File: src/rtl/keypad_lock_ctrl_if.sv
// Decoded key-event bus from the keypad scanner to the lock controller.
interface keypad_lock_ctrl_if #(
  parameter int unsigned KEY_W = 4
);
  logic [KEY_W-1:0] key_val;
  logic             key_valid;

  modport master (output key_val, key_valid);
  modport slave  (input  key_val, key_valid);
endinterface

File: src/rtl/keypad_lock_ctrl.sv
// Password-lock controller: code entry, run-time reprogramming, auto-relock,
// entry timeout and failed-attempt lockout with alarm.
module keypad_lock_ctrl #(
  parameter int unsigned                 KEY_W          = 4,
  parameter int unsigned                 CODE_LEN       = 4,
  parameter logic [KEY_W*CODE_LEN-1:0]   DEFAULT_CODE   = 16'h1234,
  parameter logic [KEY_W-1:0]            KEY_ENTER      = 4'hE,
  parameter logic [KEY_W-1:0]            KEY_CLEAR      = 4'hC,
  parameter logic [KEY_W-1:0]            KEY_PROG       = 4'hA,
  parameter int unsigned                 MAX_TRIES      = 3,
  parameter int unsigned                 UNLOCK_CYCLES  = 100,
  parameter int unsigned                 LOCKOUT_CYCLES = 1000,
  parameter int unsigned                 TIMEOUT_CYCLES = 500
) (
  input  logic                               clk,
  input  logic                               rst,
  keypad_lock_ctrl_if.slave                  key_if,
  output logic                               locked,
  output logic                               unlocked,
  output logic                               alarm,
  output logic                               bad_pulse,
  output logic                               prog_done,
  output logic [$clog2(MAX_TRIES+1)-1:0]     fail_cnt,
  output logic [$clog2(CODE_LEN+1)-1:0]      digit_cnt
);

  localparam int unsigned CW      = KEY_W * CODE_LEN;
  localparam int unsigned FW      = $clog2(MAX_TRIES + 1);
  localparam int unsigned DW      = $clog2(CODE_LEN + 1);
  localparam int unsigned TMR_MAX = (UNLOCK_CYCLES > LOCKOUT_CYCLES) ? UNLOCK_CYCLES : LOCKOUT_CYCLES;
  localparam int unsigned TW      = $clog2(TMR_MAX + 1);
  localparam int unsigned IW      = $clog2(TIMEOUT_CYCLES + 1);

  if (KEY_ENTER == KEY_CLEAR || KEY_ENTER == KEY_PROG || KEY_CLEAR == KEY_PROG) begin : g_key_chk
    $error("keypad_lock_ctrl: ENTER, CLEAR and PROG key values must be distinct");
  end
  if (CODE_LEN == 0) begin : g_len_chk
    $error("keypad_lock_ctrl: CODE_LEN must be at least 1");
  end

  typedef enum logic [1:0] {
    ST_ENTRY    = 2'd0,
    ST_UNLOCKED = 2'd1,
    ST_PROG     = 2'd2,
    ST_LOCKOUT  = 2'd3
  } state_t;

  state_t          state_q, state_d;
  logic [CW-1:0]   code_q, code_d;
  logic [CW-1:0]   buf_q, buf_d;
  logic [DW-1:0]   dcnt_q, dcnt_d;
  logic            ovf_q, ovf_d;
  logic [FW-1:0]   fail_q, fail_d;
  logic [TW-1:0]   tmr_q, tmr_d;
  logic [IW-1:0]   idle_q, idle_d;
  logic            bad_d, prog_d, locked_d, unlocked_d, alarm_d;
  logic            clr_buf, push;

  logic is_enter, is_clear, is_prog, is_digit;
  logic idle_exp, entry_full, code_ok;

  assign is_enter   = key_if.key_valid && (key_if.key_val == KEY_ENTER);
  assign is_clear   = key_if.key_valid && (key_if.key_val == KEY_CLEAR);
  assign is_prog    = key_if.key_valid && (key_if.key_val == KEY_PROG);
  assign is_digit   = key_if.key_valid && !(is_enter || is_clear || is_prog);
  // Expiry is decided before looking at the key so it wins a same-cycle race.
  assign idle_exp   = (dcnt_q != '0) && (idle_q == IW'(TIMEOUT_CYCLES - 1));
  assign entry_full = (dcnt_q == DW'(CODE_LEN)) && !ovf_q;
  assign code_ok    = entry_full && (buf_q == code_q);

  // Next-state and next-output logic
  always_comb begin
    state_d = state_q;
    code_d  = code_q;
    buf_d   = buf_q;
    dcnt_d  = dcnt_q;
    ovf_d   = ovf_q;
    fail_d  = fail_q;
    tmr_d   = tmr_q;
    idle_d  = '0;
    bad_d   = 1'b0;
    prog_d  = 1'b0;
    clr_buf = 1'b0;
    push    = 1'b0;

    case (state_q)
      ST_ENTRY: begin
        idle_d = key_if.key_valid ? '0 : idle_q + IW'(1);
        if (idle_exp) begin
          clr_buf = 1'b1;
        end else if (is_digit) begin
          push = 1'b1;
        end else if (is_enter && (dcnt_q != '0)) begin
          clr_buf = 1'b1;
          if (code_ok) begin
            state_d = ST_UNLOCKED;
            fail_d  = '0;
            tmr_d   = '0;
          end else begin
            bad_d  = 1'b1;
            fail_d = fail_q + FW'(1);
            if (fail_q == FW'(MAX_TRIES - 1)) begin
              state_d = ST_LOCKOUT;
              tmr_d   = '0;
            end
          end
        end else if (is_clear) begin
          clr_buf = 1'b1;
        end
      end

      ST_UNLOCKED: begin
        if (tmr_q == TW'(UNLOCK_CYCLES - 1)) begin
          state_d = ST_ENTRY;
          tmr_d   = '0;
        end else begin
          tmr_d = tmr_q + TW'(1);
          if (is_clear) begin
            state_d = ST_ENTRY;
            tmr_d   = '0;
          end else if (is_prog) begin
            state_d = ST_PROG;
            clr_buf = 1'b1;
          end
        end
      end

      // Relock timer is frozen here; only a successful store restarts it.
      ST_PROG: begin
        idle_d = key_if.key_valid ? '0 : idle_q + IW'(1);
        if (idle_exp) begin
          clr_buf = 1'b1;
          state_d = ST_UNLOCKED;
        end else if (is_digit) begin
          push = 1'b1;
        end else if (is_enter) begin
          clr_buf = 1'b1;
          state_d = ST_UNLOCKED;
          if (entry_full) begin
            code_d = buf_q;
            prog_d = 1'b1;
            tmr_d  = '0;
          end else begin
            bad_d = 1'b1;
          end
        end else if (is_clear) begin
          clr_buf = 1'b1;
          state_d = ST_UNLOCKED;
        end
      end

      ST_LOCKOUT: begin
        if (tmr_q == TW'(LOCKOUT_CYCLES - 1)) begin
          state_d = ST_ENTRY;
          fail_d  = '0;
          tmr_d   = '0;
        end else begin
          tmr_d = tmr_q + TW'(1);
        end
      end

      default: state_d = ST_ENTRY;
    endcase

    if (push) begin
      if (dcnt_q == DW'(CODE_LEN)) begin
        ovf_d = 1'b1;
      end else begin
        buf_d  = CW'({buf_q, key_if.key_val});
        dcnt_d = dcnt_q + DW'(1);
      end
    end
    if (clr_buf) begin
      buf_d  = '0;
      dcnt_d = '0;
      ovf_d  = 1'b0;
    end
    if (dcnt_d == '0) begin
      idle_d = '0;
    end

    unlocked_d = (state_d == ST_UNLOCKED) || (state_d == ST_PROG);
    locked_d   = !unlocked_d;
    alarm_d    = (state_d == ST_LOCKOUT);
  end

  // State and output registers
  always_ff @(posedge clk) begin
    if (!rst) begin
      state_q   <= ST_ENTRY;
      code_q    <= DEFAULT_CODE;
      buf_q     <= '0;
      dcnt_q    <= '0;
      ovf_q     <= 1'b0;
      fail_q    <= '0;
      tmr_q     <= '0;
      idle_q    <= '0;
      locked    <= 1'b1;
      unlocked  <= 1'b0;
      alarm     <= 1'b0;
      bad_pulse <= 1'b0;
      prog_done <= 1'b0;
    end else begin
      state_q   <= state_d;
      code_q    <= code_d;
      buf_q     <= buf_d;
      dcnt_q    <= dcnt_d;
      ovf_q     <= ovf_d;
      fail_q    <= fail_d;
      tmr_q     <= tmr_d;
      idle_q    <= idle_d;
      locked    <= locked_d;
      unlocked  <= unlocked_d;
      alarm     <= alarm_d;
      bad_pulse <= bad_d;
      prog_done <= prog_d;
    end
  end

  assign fail_cnt  = fail_q;
  assign digit_cnt = dcnt_q;

endmodule

File: src/flat_wrapper.sv
// flat-port wrapper written by rule: the top's interface ports become plain ports
module keypad_lock_ctrl_flat 
#(
  parameter int unsigned                 KEY_W          = 4,
  parameter int unsigned                 CODE_LEN       = 4,
  parameter logic [KEY_W*CODE_LEN-1:0]   DEFAULT_CODE   = 16'h1234,
  parameter logic [KEY_W-1:0]            KEY_ENTER      = 4'hE,
  parameter logic [KEY_W-1:0]            KEY_CLEAR      = 4'hC,
  parameter logic [KEY_W-1:0]            KEY_PROG       = 4'hA,
  parameter int unsigned                 MAX_TRIES      = 3,
  parameter int unsigned                 UNLOCK_CYCLES  = 100,
  parameter int unsigned                 LOCKOUT_CYCLES = 1000,
  parameter int unsigned                 TIMEOUT_CYCLES = 500
)
  (clk, rst, locked, unlocked, alarm, bad_pulse, prog_done, fail_cnt, digit_cnt, key_if_key_val, key_if_key_valid);
  keypad_lock_ctrl_if #(.KEY_W(KEY_W)) key_if_i ();
  input  logic clk;
  input  logic rst;
  output logic locked;
  output logic unlocked;
  output logic alarm;
  output logic bad_pulse;
  output logic prog_done;
  output logic [$clog2(MAX_TRIES+1)-1:0] fail_cnt;
  output logic [$clog2(CODE_LEN+1)-1:0] digit_cnt;
  input wire logic [$bits(key_if_i.key_val)-1:0] key_if_key_val;
  input wire logic [$bits(key_if_i.key_valid)-1:0] key_if_key_valid;
  assign key_if_i.key_val = key_if_key_val;
  assign key_if_i.key_valid = key_if_key_valid;
  keypad_lock_ctrl #(.KEY_W(KEY_W), .CODE_LEN(CODE_LEN), .DEFAULT_CODE(DEFAULT_CODE), .KEY_ENTER(KEY_ENTER), .KEY_CLEAR(KEY_CLEAR), .KEY_PROG(KEY_PROG), .MAX_TRIES(MAX_TRIES), .UNLOCK_CYCLES(UNLOCK_CYCLES), .LOCKOUT_CYCLES(LOCKOUT_CYCLES), .TIMEOUT_CYCLES(TIMEOUT_CYCLES)) u_core (.clk(clk), .rst(rst), .key_if(key_if_i), .locked(locked), .unlocked(unlocked), .alarm(alarm), .bad_pulse(bad_pulse), .prog_done(prog_done), .fail_cnt(fail_cnt), .digit_cnt(digit_cnt));
endmodule
File: config.mk
export PLATFORM = asap7
export DESIGN_NAME = keypad_lock_ctrl_flat
export DESIGN_NICKNAME = d
export VERILOG_FILES = /design/src/rtl/keypad_lock_ctrl_if.sv /design/src/rtl/keypad_lock_ctrl.sv /design/src/flat_wrapper.sv
export SDC_FILE = /design/constraint.sdc
export NUM_CORES = 1
export LEC_CHECK = 0
export ABC_CLOCK_PERIOD_IN_PS = 346
export BUFFER_PORTS_ARGS = -buffer_cell BUFx4_ASAP7_75t_R
export CAP_MARGIN = 20
export CELL_PAD_IN_SITES_DETAIL_PLACEMENT = 0
export CELL_PAD_IN_SITES_GLOBAL_PLACEMENT = 1
export CORE_MARGIN = 1
export CORE_UTILIZATION = 45
export CORNER = BC
export CTS_CLUSTER_SIZE = 24
export DETAILED_ROUTE_END_ITERATION = 16
export PLACE_DENSITY_LB_ADDON = 0.12
export SLEW_MARGIN = 20
export SYNTH_ARGS = -nofsm -noshare
export SYNTH_HDL_FRONTEND = slang
export SYNTH_SLANG_ARGS = --single-unit
File: constraint.sdc
# times in ps, capacitances in fF
create_clock -name clk -period 346 [get_ports clk]
set_clock_uncertainty 10 [all_clocks]
set_input_delay 0 -clock clk [delete_from_list [all_inputs] [get_ports clk]]
set_output_delay 0 -clock clk [all_outputs]
set_load 1 [all_outputs]
### After elaboration in Yosys (flattened, before gate mapping)

Index checks and enable logic that the tools add are counted.

* reduce and logical (&&, ||, !) cells: 27
* eq/ne operators: 24
* muxes and demuxes: 60
* bitwise gates (word level): 7
* add/sub/neg operators: 4

Operator list (number)
* 10-bit 2-to-1 mux: 12
* 10-bit case mux with 4 select lines: 1
* 2-bit 2-to-1 mux: 18
* 1-bit 2-to-1 mux: 22
* 16-bit equality test: 1
* 4-bit equality test, second input constant: 3
* 10-bit by 1-bit adder with 10-bit output, second input constant: 1
* 10-bit equality test, second input constant: 1
* 10-bit by 7-bit equality test with 1-bit output, second input constant: 1
* 2-bit equality test, second input constant: 5
* 5-bit AND reduction: 2
* 9-bit by 1-bit adder with 9-bit output, second input constant: 1
* 9-bit equality test, second input constant: 1
* 3-bit 2-to-1 mux: 3
* 1-bit logical AND: 8
* 2-bit by 1-bit != test with 1-bit output, second input constant: 4
* 2-bit != test, second input constant: 4
* 2-bit case mux with 4 select lines: 1
* 8-bit AND reduction: 1
* 1-bit inverter: 7
* 5-bit OR reduction: 1
* 2-bit by 1-bit equality test with 1-bit output, second input constant: 2
* 2-bit case mux with 2 select lines: 1
* 2-bit AND reduction: 2
* 14 further kinds: 19

* bits of input ports: 7
* register bits after elaboration: 64
* output and inout bits: 10
* logic and storage cells: 135

### Logic depth before layout (Yosys ltp)

Gate-level depths: netlist (run 1).

* depth in word-level cells: 13
* depth in mapped cells: 9

### Least setup slack after synthesis (run 1)

No wires, ideal clock.

* kind: register to register
* start: register u_core.idle_q[0]
* end: register u_core.idle_q[2]
* period minus slack after synthesis: 253.6 ps
* arrival: 228.4 ps
* slack: 92.4 ps
* setup time: 15.2 ps
* cell stages (with the launch flop): 9
* cell sequence: DFFHQNx1 -> OR2x2 -> OR5x1 -> OA211x2 -> BUFx6f -> AND3x2 -> AOI21x1 -> AND5x2 -> AND3x2

* longest elaborated chain between the ends: 8

Ends and longest elaborated chain
* from (decl): RTL line keypad_lock_ctrl.sv:55 `logic [IW-1:0] idle_q, idle_d;`
* from (signal assigned): RTL line keypad_lock_ctrl.sv:211 `idle_q <= idle_d;`
* 9-bit equality test: RTL line keypad_lock_ctrl.sv:67 `assign idle_exp = (dcnt_q != '0) && (idle_q == IW'(TIMEOUT_CYCLES - 1));`
* 1-bit logical AND: RTL line keypad_lock_ctrl.sv:67
* 1-bit 2-to-1 mux: RTL line keypad_lock_ctrl.sv:131 `if (idle_exp) begin`
* 1-bit 2-to-1 mux
* 3-bit 2-to-1 mux: RTL line keypad_lock_ctrl.sv:165 `if (push) begin`
* 3-bit 2-to-1 mux: RTL line keypad_lock_ctrl.sv:173 `if (clr_buf) begin`
* 3-bit zero test: RTL line keypad_lock_ctrl.sv:178 `if (dcnt_d == '0) begin`
* 4-bit OR reduction (no line)

Parallel ways exist; a longest one is shown, timed or not.
A chain may end at the register's enable or synchronous reset.

### Worst setup path in the final report (run 1)

* start: register u_core.idle_q[0]
* end: register u_core.buf_q[2]

* longest elaborated chain between the ends: 5

Ends and longest elaborated chain
* 9-bit equality test (*): RTL line keypad_lock_ctrl.sv:67
* 1-bit logical AND (*): RTL line keypad_lock_ctrl.sv:67
* 1-bit 2-to-1 mux, on equally long branches: RTL line keypad_lock_ctrl.sv:131, keypad_lock_ctrl.sv:89
* 1-bit case mux with 3 select lines or 1-bit 2-to-1 mux (tied branches)
* 2-bit OR reduction (no line) or 2-bit AND reduction (tied branches)
* to (signal assigned): RTL line keypad_lock_ctrl.sv:206 `buf_q <= buf_d;`
* to (decl): RTL line keypad_lock_ctrl.sv:50 `logic [CW-1:0] buf_q, buf_d;`

Mark *: on every way between the ends. The rest lies on a longest branch, timed or not.

==> results of run 1 <==
[logic make-up after synthesis]
family,after synthesis
compound gates,81
xor+xnor,21
buf+inv,63
flops,64
simple gates,135
[flip-flops by register name, indices dropped and copies added (netlist names), 2 cells and up]
register          count
u_core.buf_q         16
u_core.code_q        16
u_core.tmr_q         10
u_core.idle_q         9
u_core.digit_cnt      3
u_core.fail_cnt       2
u_core.state_q        2
[final cells by class]
type | count | area [um^2] | share of cell area
tap | 74 | 2.16 | 0.0405
inverter | 46 | 2.04 | 0.0383
clock buffer | 16 | 1.85 | 0.0348
multi-input combinational | 237 | 25.7 | 0.483
timing repair buffer | 32 | 2.80 | 0.0526
sequential | 64 | 18.7 | 0.351
[cell usage after synthesis (4+ instances only)]
master	number	share of area
AND2x2	11	0.020
AND3x1	13	0.024
AND3x2	6	0.013
AND4x1	10	0.021
AND5x1	5	0.012
AO21x1	16	0.029
AO32x1	9	0.022
BUFx2	10	0.015
BUFx3	4	0.0073
DFFHQNx1	64	0.39
INVx1	44	0.040
NAND2x1	49	0.089
NOR2x1	7	0.013
OA211x2	35	0.085
OA21x2	5	0.011
OAI21x1	4	0.0097
OR2x2	11	0.020
OR3x1	12	0.022
OR4x1	4	0.0085
XNOR2x2	18	0.060
[critical path, cell delays in order (launching register included)]
cell and delay, ps:
DFFHQNx1 47, OR2x2 22, OR5x1 43, OR2x2 35, AOI21x1 13, AOI211x1 17, AND2x4 30, OA211x2 31
BUFx2 14
[through the flow]
step / utilization / cell area (um^2) / cells
2_1_floorplan: - / 47.9 / 364
3_3_place_gp: 0.490 / 50.2 / 437
3_5_place_dp: 0.490 / 50.2 / 437
4_1_cts: 0.519 / 53.2 / 469
5_1_grt: 0.519 / 53.2 / 469
6_report: 0.519 / 53.2 / 469
[per-layer routing]
| metal | vias to the layer above | share of wire |
|---|---|---|
| M4 | 25 | 0.058 |
| M2 | 1758 | 0.42 |
| M1 | 1316 | - |
| M6 | 0 | 0 |
| M3 | 111 | 0.50 |
| M7 | - | 0 |
| M5 | 0 | 0.022 |
[power groups by stage]
| stage | clock network, W | logic (W) | registers (W) |
|---|---|---|---|
| 2_1_floorplan | 0 | 0.0000449 | 0.000304 |
| 5_1_grt | 0.000239 | 0.0000583 | 0.000294 |
| 6_report | 0.000226 | 0.0000557 | 0.000293 |
| 3_5_place_dp | 0 | 0.0000515 | 0.000305 |
| 3_3_place_gp | 0 | 0.0000516 | 0.000305 |
| 4_1_cts | 0.000229 | 0.0000559 | 0.000293 |
[placed cells by master, fill, tap and decap left out, types with 2 or more instances in the layout]
| cell | instances |
|---|---|
| OR3x1 | 12 |
| AND3x1 | 13 |
| AO21x1 | 16 |
| DFFHQNx1 | 64 |
| AND5x1 | 5 |
| NOR2x1 | 7 |
| BUFx2 | 27 |
| OA31x2 | 2 |
| AND4x1 | 10 |
| INVx2 | 2 |
| INVx1 | 44 |
| OA21x2 | 5 |
| XOR2x2 | 3 |
| AND2x2 | 11 |
| BUFx4 | 16 |
| OR2x2 | 11 |
| OAI21x1 | 4 |
| AO32x1 | 9 |
| XNOR2x2 | 18 |
| OA211x2 | 35 |
| AOI21x1 | 3 |
| OR5x1 | 3 |
| AND3x2 | 6 |
| NAND2x1 | 49 |
| AOI211x1 | 3 |
| OR4x1 | 4 |
| BUFx12 | 4 |
[worst paths after layout]
check	end	slack (ps)	depth (start not counted)
min	u_core.buf_q[2]	8	5
min reg2reg	u_core.idle_q[0]	38	1
max reg2reg	u_core.buf_q[2]	81	8
max	u_core.buf_q[2]	81	8
==> out/metrics.cfg, run 1 <==
[global_route]
grt_use_m4 = 0.0296
globalRouteOverflowTotal = 0
grt_max_degree = 28
m2_usage = 0.165
gr-max-usage-layer = M2
grt_use_total = 0.0742
grt_pass1_wl_mm = 1.43
grt_pass1_vias = 3062
gr-usage-m3 = 0.149

[power_and_ir_drop]
vdd_ir_drop_max_mv = 6.00
swShare = 0.233
p_sw_w = 0.000134
cellLeakagePower_nw = 34.5
combinationalPowerShare = 0.097
power.total_w = 0.000575
power_frac_clock = 0.394
p_per_area_nw_per_um2 = 10800
p_int_w = 0.000441
seqPwrFrac = 0.510

[place]
pre_cts_slack_ps = 80.3
io_buffers = 16
post-dp-hpwl_um = 577
gp_congestion = 0.570

[die]
die_w_um = 12.3
die_h_um = 12.3
fp-row-count = 37
floorplan.die_area_um2 = 152
ios = 17
start_util = 0.468
coreArea_um2 = 102

[yosys]
netlist_area_um2 = 47.9
ys_ff_latch = 64
async_flop_share = 0
yosysWarningCount = 1
synth_xor_xnor_area_share = 0.0703
synth_compound_area_frac = 0.198
synth-simple-area-share = 0.269
syn_nets = 371
synth_comb_area_leader = simple AND/OR/NAND/NOR gates
synth_flop_cell = DFFHQNx1
yosysSeqAreaShare = 0.389
synthCells = 364
synth-adder-area-share = 0
avgSynthCellArea_um2 = 0.132
netlist-cell-type-count = 35

[critical_path]
cp_max_fo = 18
cp-start-kind = register
critPathArrivalTime_ps = 302
critPathLaunch = u_core.idle_q[0]
crit_required_ps = 383
crit_type = register to register
end_kind = register
timing.rr.start = u_core.idle_q[0]

[sta]
finalMaxSlewViolations = 0
hold-worst-slack_ps = 7.92
tightest_slew_ps = 109
rsz0062_at_grt = false
hold_violations = 0
setup_viol = 0
fin_ws_ps = 80.9
timing.fmax_mhz = 3770
slew_headroom = 0.660
period_share = 0.766
layout_min_cycle_time_ps = 265
fin_setup_tns_ps = 0

[routing]
dr.pass1.iters = 3
via_per_inst = 6.84
drc = 0
drtIter0Drc = 58
post_drt_wl_per_cell_um = 1.83
ant_nets = 0
m3_length_um = 426
via_count = 3210
m4_length_um = 50
wl_m2_um = 361
routed_wl_um = 857

[cells_and_area]
synthToLayoutAreaGrowth_pct = 11.0
drive_gt1_frac = 0.370
nets = 397
nFillCells = 555
diodes = 0

[clock_network]
cts_sinks = 64
post_cts_resized = 0
h-tree-depth = 3
cts_made_buffers = 9
postCtsSetupBuffers = 0
cts_max_path_buffers = 2
cts_tree = built
root_buffer = BUFx2
clk_pin_slew_ps = 24
clock_latency_ps = 47
ctsHoldBuffers = 16

[hold_path]
hp-class = input port to register
min_from = key_if_key_val[2]

[job]
maxCapViolCount = 0

[run_status]
outcome = completed

Note: power is estimated with default switching activity, not from simulation.
==> run 2: changes to the inputs <==
--- a/config.mk
+++ b/config.mk
@@ -5,7 +5,7 @@
 export SDC_FILE = /design/constraint.sdc
 export NUM_CORES = 1
 export LEC_CHECK = 0
-export ABC_CLOCK_PERIOD_IN_PS = 346
+export ABC_CLOCK_PERIOD_IN_PS = 250
 export BUFFER_PORTS_ARGS = -buffer_cell BUFx4_ASAP7_75t_R
 export CAP_MARGIN = 20
 export CELL_PAD_IN_SITES_DETAIL_PLACEMENT = 0
==> constraint.sdc (replaced) <==
# times in ps, capacitances in fF
create_clock -name clk -period 250 [get_ports clk]
set_clock_uncertainty 10 [all_clocks]
set_input_delay 0 -clock clk [delete_from_list [all_inputs] [get_ports clk]]
set_output_delay 0 -clock clk [all_outputs]
set_load 1 [all_outputs]
==> out/metrics.cfg, run 2 (synthesis results as in run 1) <==
[run_status]
outcome = completed

[sta]
timing.fmax_mhz = 4120  ; +9.2%
setup_viol = 0  ; unchanged
hold_violations = 0  ; unchanged
layout_min_cycle_time_ps = 243  ; -22.3 ps
rsz0062_at_grt = false
period_share = 0.971  ; +0.205
tightest_slew_ps = 77.0  ; -31.9 ps
finalMaxSlewViolations = 0  ; unchanged
fin_setup_tns_ps = 0  ; unchanged
slew_headroom = 0.759  ; +0.0997

[die]
ios = 17  ; unchanged
die_w_um = 12.3  ; unchanged
floorplan.die_area_um2 = 152  ; unchanged
die_h_um = 12.3  ; unchanged
coreArea_um2 = 102  ; unchanged
start_util = 0.468  ; unchanged
fp-row-count = 37  ; unchanged

[routing]
drtIter0Drc = 65  ; +12%
m4_length_um = 54  ; +8.0%
via_count = 3312  ; +3.2%
via_per_inst = 6.77  ; -1.0%
ant_nets = 0  ; unchanged
post_drt_wl_per_cell_um = 1.75  ; -4.3%
routed_wl_um = 855  ; -0.23%
drc = 0  ; unchanged
dr.pass1.iters = 3  ; unchanged
wl_m2_um = 402  ; +11%
m3_length_um = 385  ; -9.6%

[global_route]
globalRouteOverflowTotal = 0  ; unchanged
grt_use_total = 0.0724  ; -0.00178
grt_max_degree = 28  ; unchanged
grt_pass1_vias = 3063  ; +0.033%
grt_pass1_wl_mm = 1.42  ; -0.77%

[place]
gp_congestion = 0.555  ; -2.6%
post-dp-hpwl_um = 585  ; +1.3%
io_buffers = 16  ; unchanged

[clock_network]
ctsHoldBuffers = 16  ; unchanged
cts_tree = built
post_cts_resized = 0  ; unchanged
cts_made_buffers = 9  ; unchanged
cts_sinks = 64  ; unchanged
h-tree-depth = 3  ; unchanged
postCtsSetupBuffers = 0  ; unchanged
root_buffer = BUFx2
clock_latency_ps = 47  ; about the same
clk_pin_slew_ps = 25  ; about the same
cts_max_path_buffers = 2  ; unchanged

[power_and_ir_drop]
cellLeakagePower_nw = 38.3  ; +11%
vdd_ir_drop_max_mv = 5.37  ; -10%
p_per_area_nw_per_um2 = 16300  ; +51%

[cells_and_area]
layout_common_cells = DFFHQNx1 (64), NAND2x1 (49), INVx1 (44)
synthToLayoutAreaGrowth_pct = 16.5
multiInputGateArea_um2 = 25.7  ; unchanged
drive_gt1_frac = 0.400  ; +0.0304
final_common_cell = DFFHQNx1
reg.largest.list = u_core.buf_q (16), u_core.code_q (16), u_core.tmr_q (10)
nets = 417  ; +5.0%
nFillCells = 536  ; -3.4%
postLayoutCoreUtil = 0.545  ; +0.0257
diodes = 0  ; unchanged
regArea_um2 = 18.7  ; unchanged

[job]
maxCapViolCount = 0  ; unchanged

[critical_path]
end_kind = register
critPathArrivalTime_ps = 270  ; -32 ps
crit_type = register to register
cp-start-kind = register
rr_worst_depth = 6  ; -2
crit_required_ps = 278  ; -106 ps
cp_max_fo = 9  ; -9

[hold_path]
hold_path_depth = 5  ; unchanged
hp-class = input port to register

[run 2: cell types whose count changed in the layout (fill, tap and decap cells not counted)]
cell,before,now
BUFx6f,0,2
BUFx24,0,3
BUFx12,4,2
BUFx2,27,26
BUFx3,0,18
[run 2: cell type report]
cell class	count	share of cell area
flip-flops and latches	64	0.334
inverters	46	0.0365
repair buffers	52	0.0835
clock buffers	16	0.0470
well taps	74	0.0386
multi-input cells	237	0.460
[run 2: where the power goes]
part | switching, W | total (W) | leakage [nW] | internal, W
registers | 0.00000863 | 0.000404 | 10.3 | 0.000395
clock network | 0.000149 | 0.000423 | 2.35 | 0.000275
logic | 0.0000389 | 0.0000834 | 25.7 | 0.0000445
total | 0.000196 | 0.000910 | 38.3 | 0.000714
[run 2: metrics by stage]
stage | power, W | hold slack [ps] | instances | setup WS (ps) | cell area [um^2]
floorplan | 0.000482 | 1.08 | 364 | 1.84 | 47.9
global placement | 0.000497 | 21.7 | 457 | 9.45 | 52.1
detailed placement | 0.000497 | 21.7 | 457 | 6.87 | 52.1
CTS | 0.000913 | 5.34 | 489 | 7.65 | 55.9
global route | 0.000935 | 4.53 | 489 | 0.609 | 55.9
finish | 0.000910 | 8.05 | 489 | 7.26 | 55.9
[run 2: final timing paths]
| path | start | to | slack (ps) |
|---|---|---|---|
| min reg2reg | u_core.idle_q[6] | u_core.idle_q[6] | 38 |
| max | u_core.tmr_q[0] | u_core.idle_q[6] | 7 |
| min | key_if_key_val[2] | u_core.buf_q[2] | 8 |
| max reg2reg | u_core.tmr_q[0] | u_core.idle_q[6] | 7 |
[run 2: routing by layer]
metal / share of wire / up-vias / global-route usage
M1: - / 1356 / -
M2: 0.47 / 1817 / 0.183
M3: 0.45 / 127 / 0.129
M4: 0.063 / 12 / 0.0230
M5: 0.015 / 0 / 0.0221
M6: 0 / 0 / 0
M7: 0 / - / 0
[run 2: worst max-delay path: stages, from the launching register on]
cell and delay (ps):
DFFHQNx1 51, OR2x2 22, OR5x1 33, OA211x2 29, AOI211x1 21, AND5x2 41
AND3x2 24
==> run 3: changes to the inputs <==
--- a/config.mk
+++ b/config.mk
@@ -11,7 +11,7 @@
 export CELL_PAD_IN_SITES_DETAIL_PLACEMENT = 0
 export CELL_PAD_IN_SITES_GLOBAL_PLACEMENT = 1
 export CORE_MARGIN = 1
-export CORE_UTILIZATION = 45
+export CORE_UTILIZATION = 49
 export CORNER = BC
 export CTS_CLUSTER_SIZE = 24
 export DETAILED_ROUTE_END_ITERATION = 16
==> out/metrics.cfg, run 3 (synthesis results as in run 1) <==
[cells_and_area]
reg.largest.list = u_core.buf_q (16), u_core.code_q (16), u_core.tmr_q (10)
layout_common_cells = DFFHQNx1 (63), NAND2x1 (49), INVx1 (44)
nFillCells = 510  ; -4.9%
multiInputGateArea_um2 = 25.8  ; +0.40%
nets = 425  ; +1.9%
final_common_cell = DFFHQNx1
synthToLayoutAreaGrowth_pct = 17.0
diodes = 0  ; unchanged
drive_gt1_frac = 0.416  ; +0.0161
regArea_um2 = 18.7  ; about the same

[sta]
fin_ws_ps = 7.11  ; -0.154 ps
slew_headroom = 0.819  ; +0.0598
fin_setup_tns_ps = 0  ; unchanged
hold_violations = 0  ; unchanged
finalMaxSlewViolations = 0  ; unchanged
timing.fmax_mhz = 4120  ; about the same
rsz0062_at_grt = false
tightest_slew_ps = 57.9  ; -19.1 ps
period_share = 0.972  ; about the same
layout_min_cycle_time_ps = 243  ; +0.154 ps
setup_viol = 0  ; unchanged

[critical_path]
cp-start-kind = register
timing.rr.start = u_core.idle_q[1]
critPathArrivalTime_ps = 270  ; about the same
crit_type = register to register
cp_max_fo = 9  ; unchanged
endpoint = u_core.idle_q[6]
crit_required_ps = 278  ; about the same
worst_r2r_endpoint = u_core.idle_q[6]
end_kind = register
rr_worst_depth = 7  ; +1
r2r_setup_slack_ps = 7  ; about the same
critPathLaunch = u_core.idle_q[1]

[routing]
drc = 0  ; unchanged
routed_wl_um = 859  ; +0.47%
routed.top_layer = M5
wl_m2_um = 391  ; -2.7%
post_drt_wl_per_cell_um = 1.74  ; -0.75%
dr.pass1.iters = 3  ; unchanged
m3_length_um = 394  ; +2.3%
ant_nets = 0  ; unchanged
drtIter0Drc = 79  ; +22%
via_count = 3364  ; +1.6%
m4_length_um = 58  ; +7.4%
via_per_inst = 6.80  ; +0.34%

[clock_network]
clock_latency_ps = 47  ; about the same
cts_max_path_buffers = 2  ; unchanged
clk_pin_slew_ps = 25  ; about the same
root_buffer = BUFx2
cts_sinks = 64  ; unchanged
cts_tree = built
cts_made_buffers = 9  ; unchanged
h-tree-depth = 3  ; unchanged

[die]
start_util = 0.502  ; +0.0341
fp-row-count = 36  ; -2.7%
die_w_um = 11.9  ; -3.5%
floorplan.die_area_um2 = 141  ; -6.9%
die_h_um = 11.9  ; -3.5%
ios = 17  ; unchanged
coreArea_um2 = 95.5  ; -6.8%

[global_route]
grt_use_total = 0.0801  ; +0.00768
grt_max_degree = 27  ; -3.6%
grt_pass1_vias = 3153  ; +2.9%
grt_pass1_wl_mm = 1.45  ; +2.1%
globalRouteOverflowTotal = 0  ; unchanged

[power_and_ir_drop]
p_per_area_nw_per_um2 = 14500  ; -11%
vdd_ir_drop_max_mv = 5.02  ; -6.6%
cellLeakagePower_nw = 39.0  ; +1.8%

[place]
pre_cts_slack_ps = 6.87  ; +0.000720 ps
io_buffers = 16  ; unchanged
gp_congestion = 0.573  ; +3.4%
post-dp-hpwl_um = 596  ; +1.9%

[run_status]
outcome = completed

[job]
maxCapViolCount = 0  ; unchanged

[hold_path]
hp-class = input port to register

[run 3: changes by cell type in the layout (fill, tap and decap cells not counted)]
cell and change:
DFFHQNx2 +1, AND4x2 +1, INVx5 +1, BUFx6f +3, DFFHQNx1 -1, OR2x6 +1, BUFx3 +5, OR2x2 -1
AND4x1 -1, BUFx24 -2, INVx3 +1
[run 3: layout make-up]
type	instances	area share
multi-input combinational	237	0.460
clock inverter	2	0.00312
clock buffer	14	0.0312
sequential	64	0.333
tap	72	0.0374
inverter	46	0.0364
timing repair buffer	60	0.0988
[run 3: layer usage]
layer	up-vias	GRT usage
M7	-	0
M4	16	0.0257
M6	0	0
M1	1372	-
M2	1855	0.195
M3	121	0.150
M5	0	0.0225
[run 3: stage by stage]
step           cells  total power [W]  hold WS [ps]  cell area (um^2)   util
6_report         495         0.000814          6.45              56.1  0.587
5_1_grt          495         0.000835          5.35              56.1  0.587
4_1_cts          490         0.000817          4.81              55.5  0.582
3_5_place_dp     458         0.000501          21.6              52.5  0.549
3_3_place_gp     458         0.000500          21.5              52.5  0.549
2_1_floorplan    364         0.000482          1.08              47.9      -
[run 3: repair_timing]
action,4_1_cts,5_1_grt
hold buffers,16,0
hold endpoints to repair,40,0
endpoints found under the setup margin,0,4
setup buffers,0,5
resized for setup,0,3
[run 3: report_power, final]
group	switching, W	internal, W
logic	0.0000406	0.0000473
registers	0.00000793	0.000395
clock network	0.000149	0.000175
total	0.000197	0.000617
[run 3: critical path, stage by stage, from the launching register on]
cell and delay (ps):
DFFHQNx1 41, OR2x2 20, OR5x1 40, OA211x2 30
AND3x2 18, AOI21x1 10, AND5x2 38, AND3x2 25
[run 3: worst min path at each step]
| stage | startpoint | endpoint | slack (ps) | cells past startpoint |
|---|---|---|---|---|
| floorplan | key_if_key_val[2] | u_core.buf_q[2] | 1 | 1 |
| global placement | key_if_key_val[2] | u_core.buf_q[2] | 22 | 2 |
| detailed placement | key_if_key_val[2] | u_core.buf_q[2] | 22 | 2 |
| CTS | rst | u_core.state_q[1] | 5 | 5 |
| global route | rst | u_core.state_q[1] | 5 | 5 |
| finish | rst | u_core.state_q[1] | 6 | 5 |
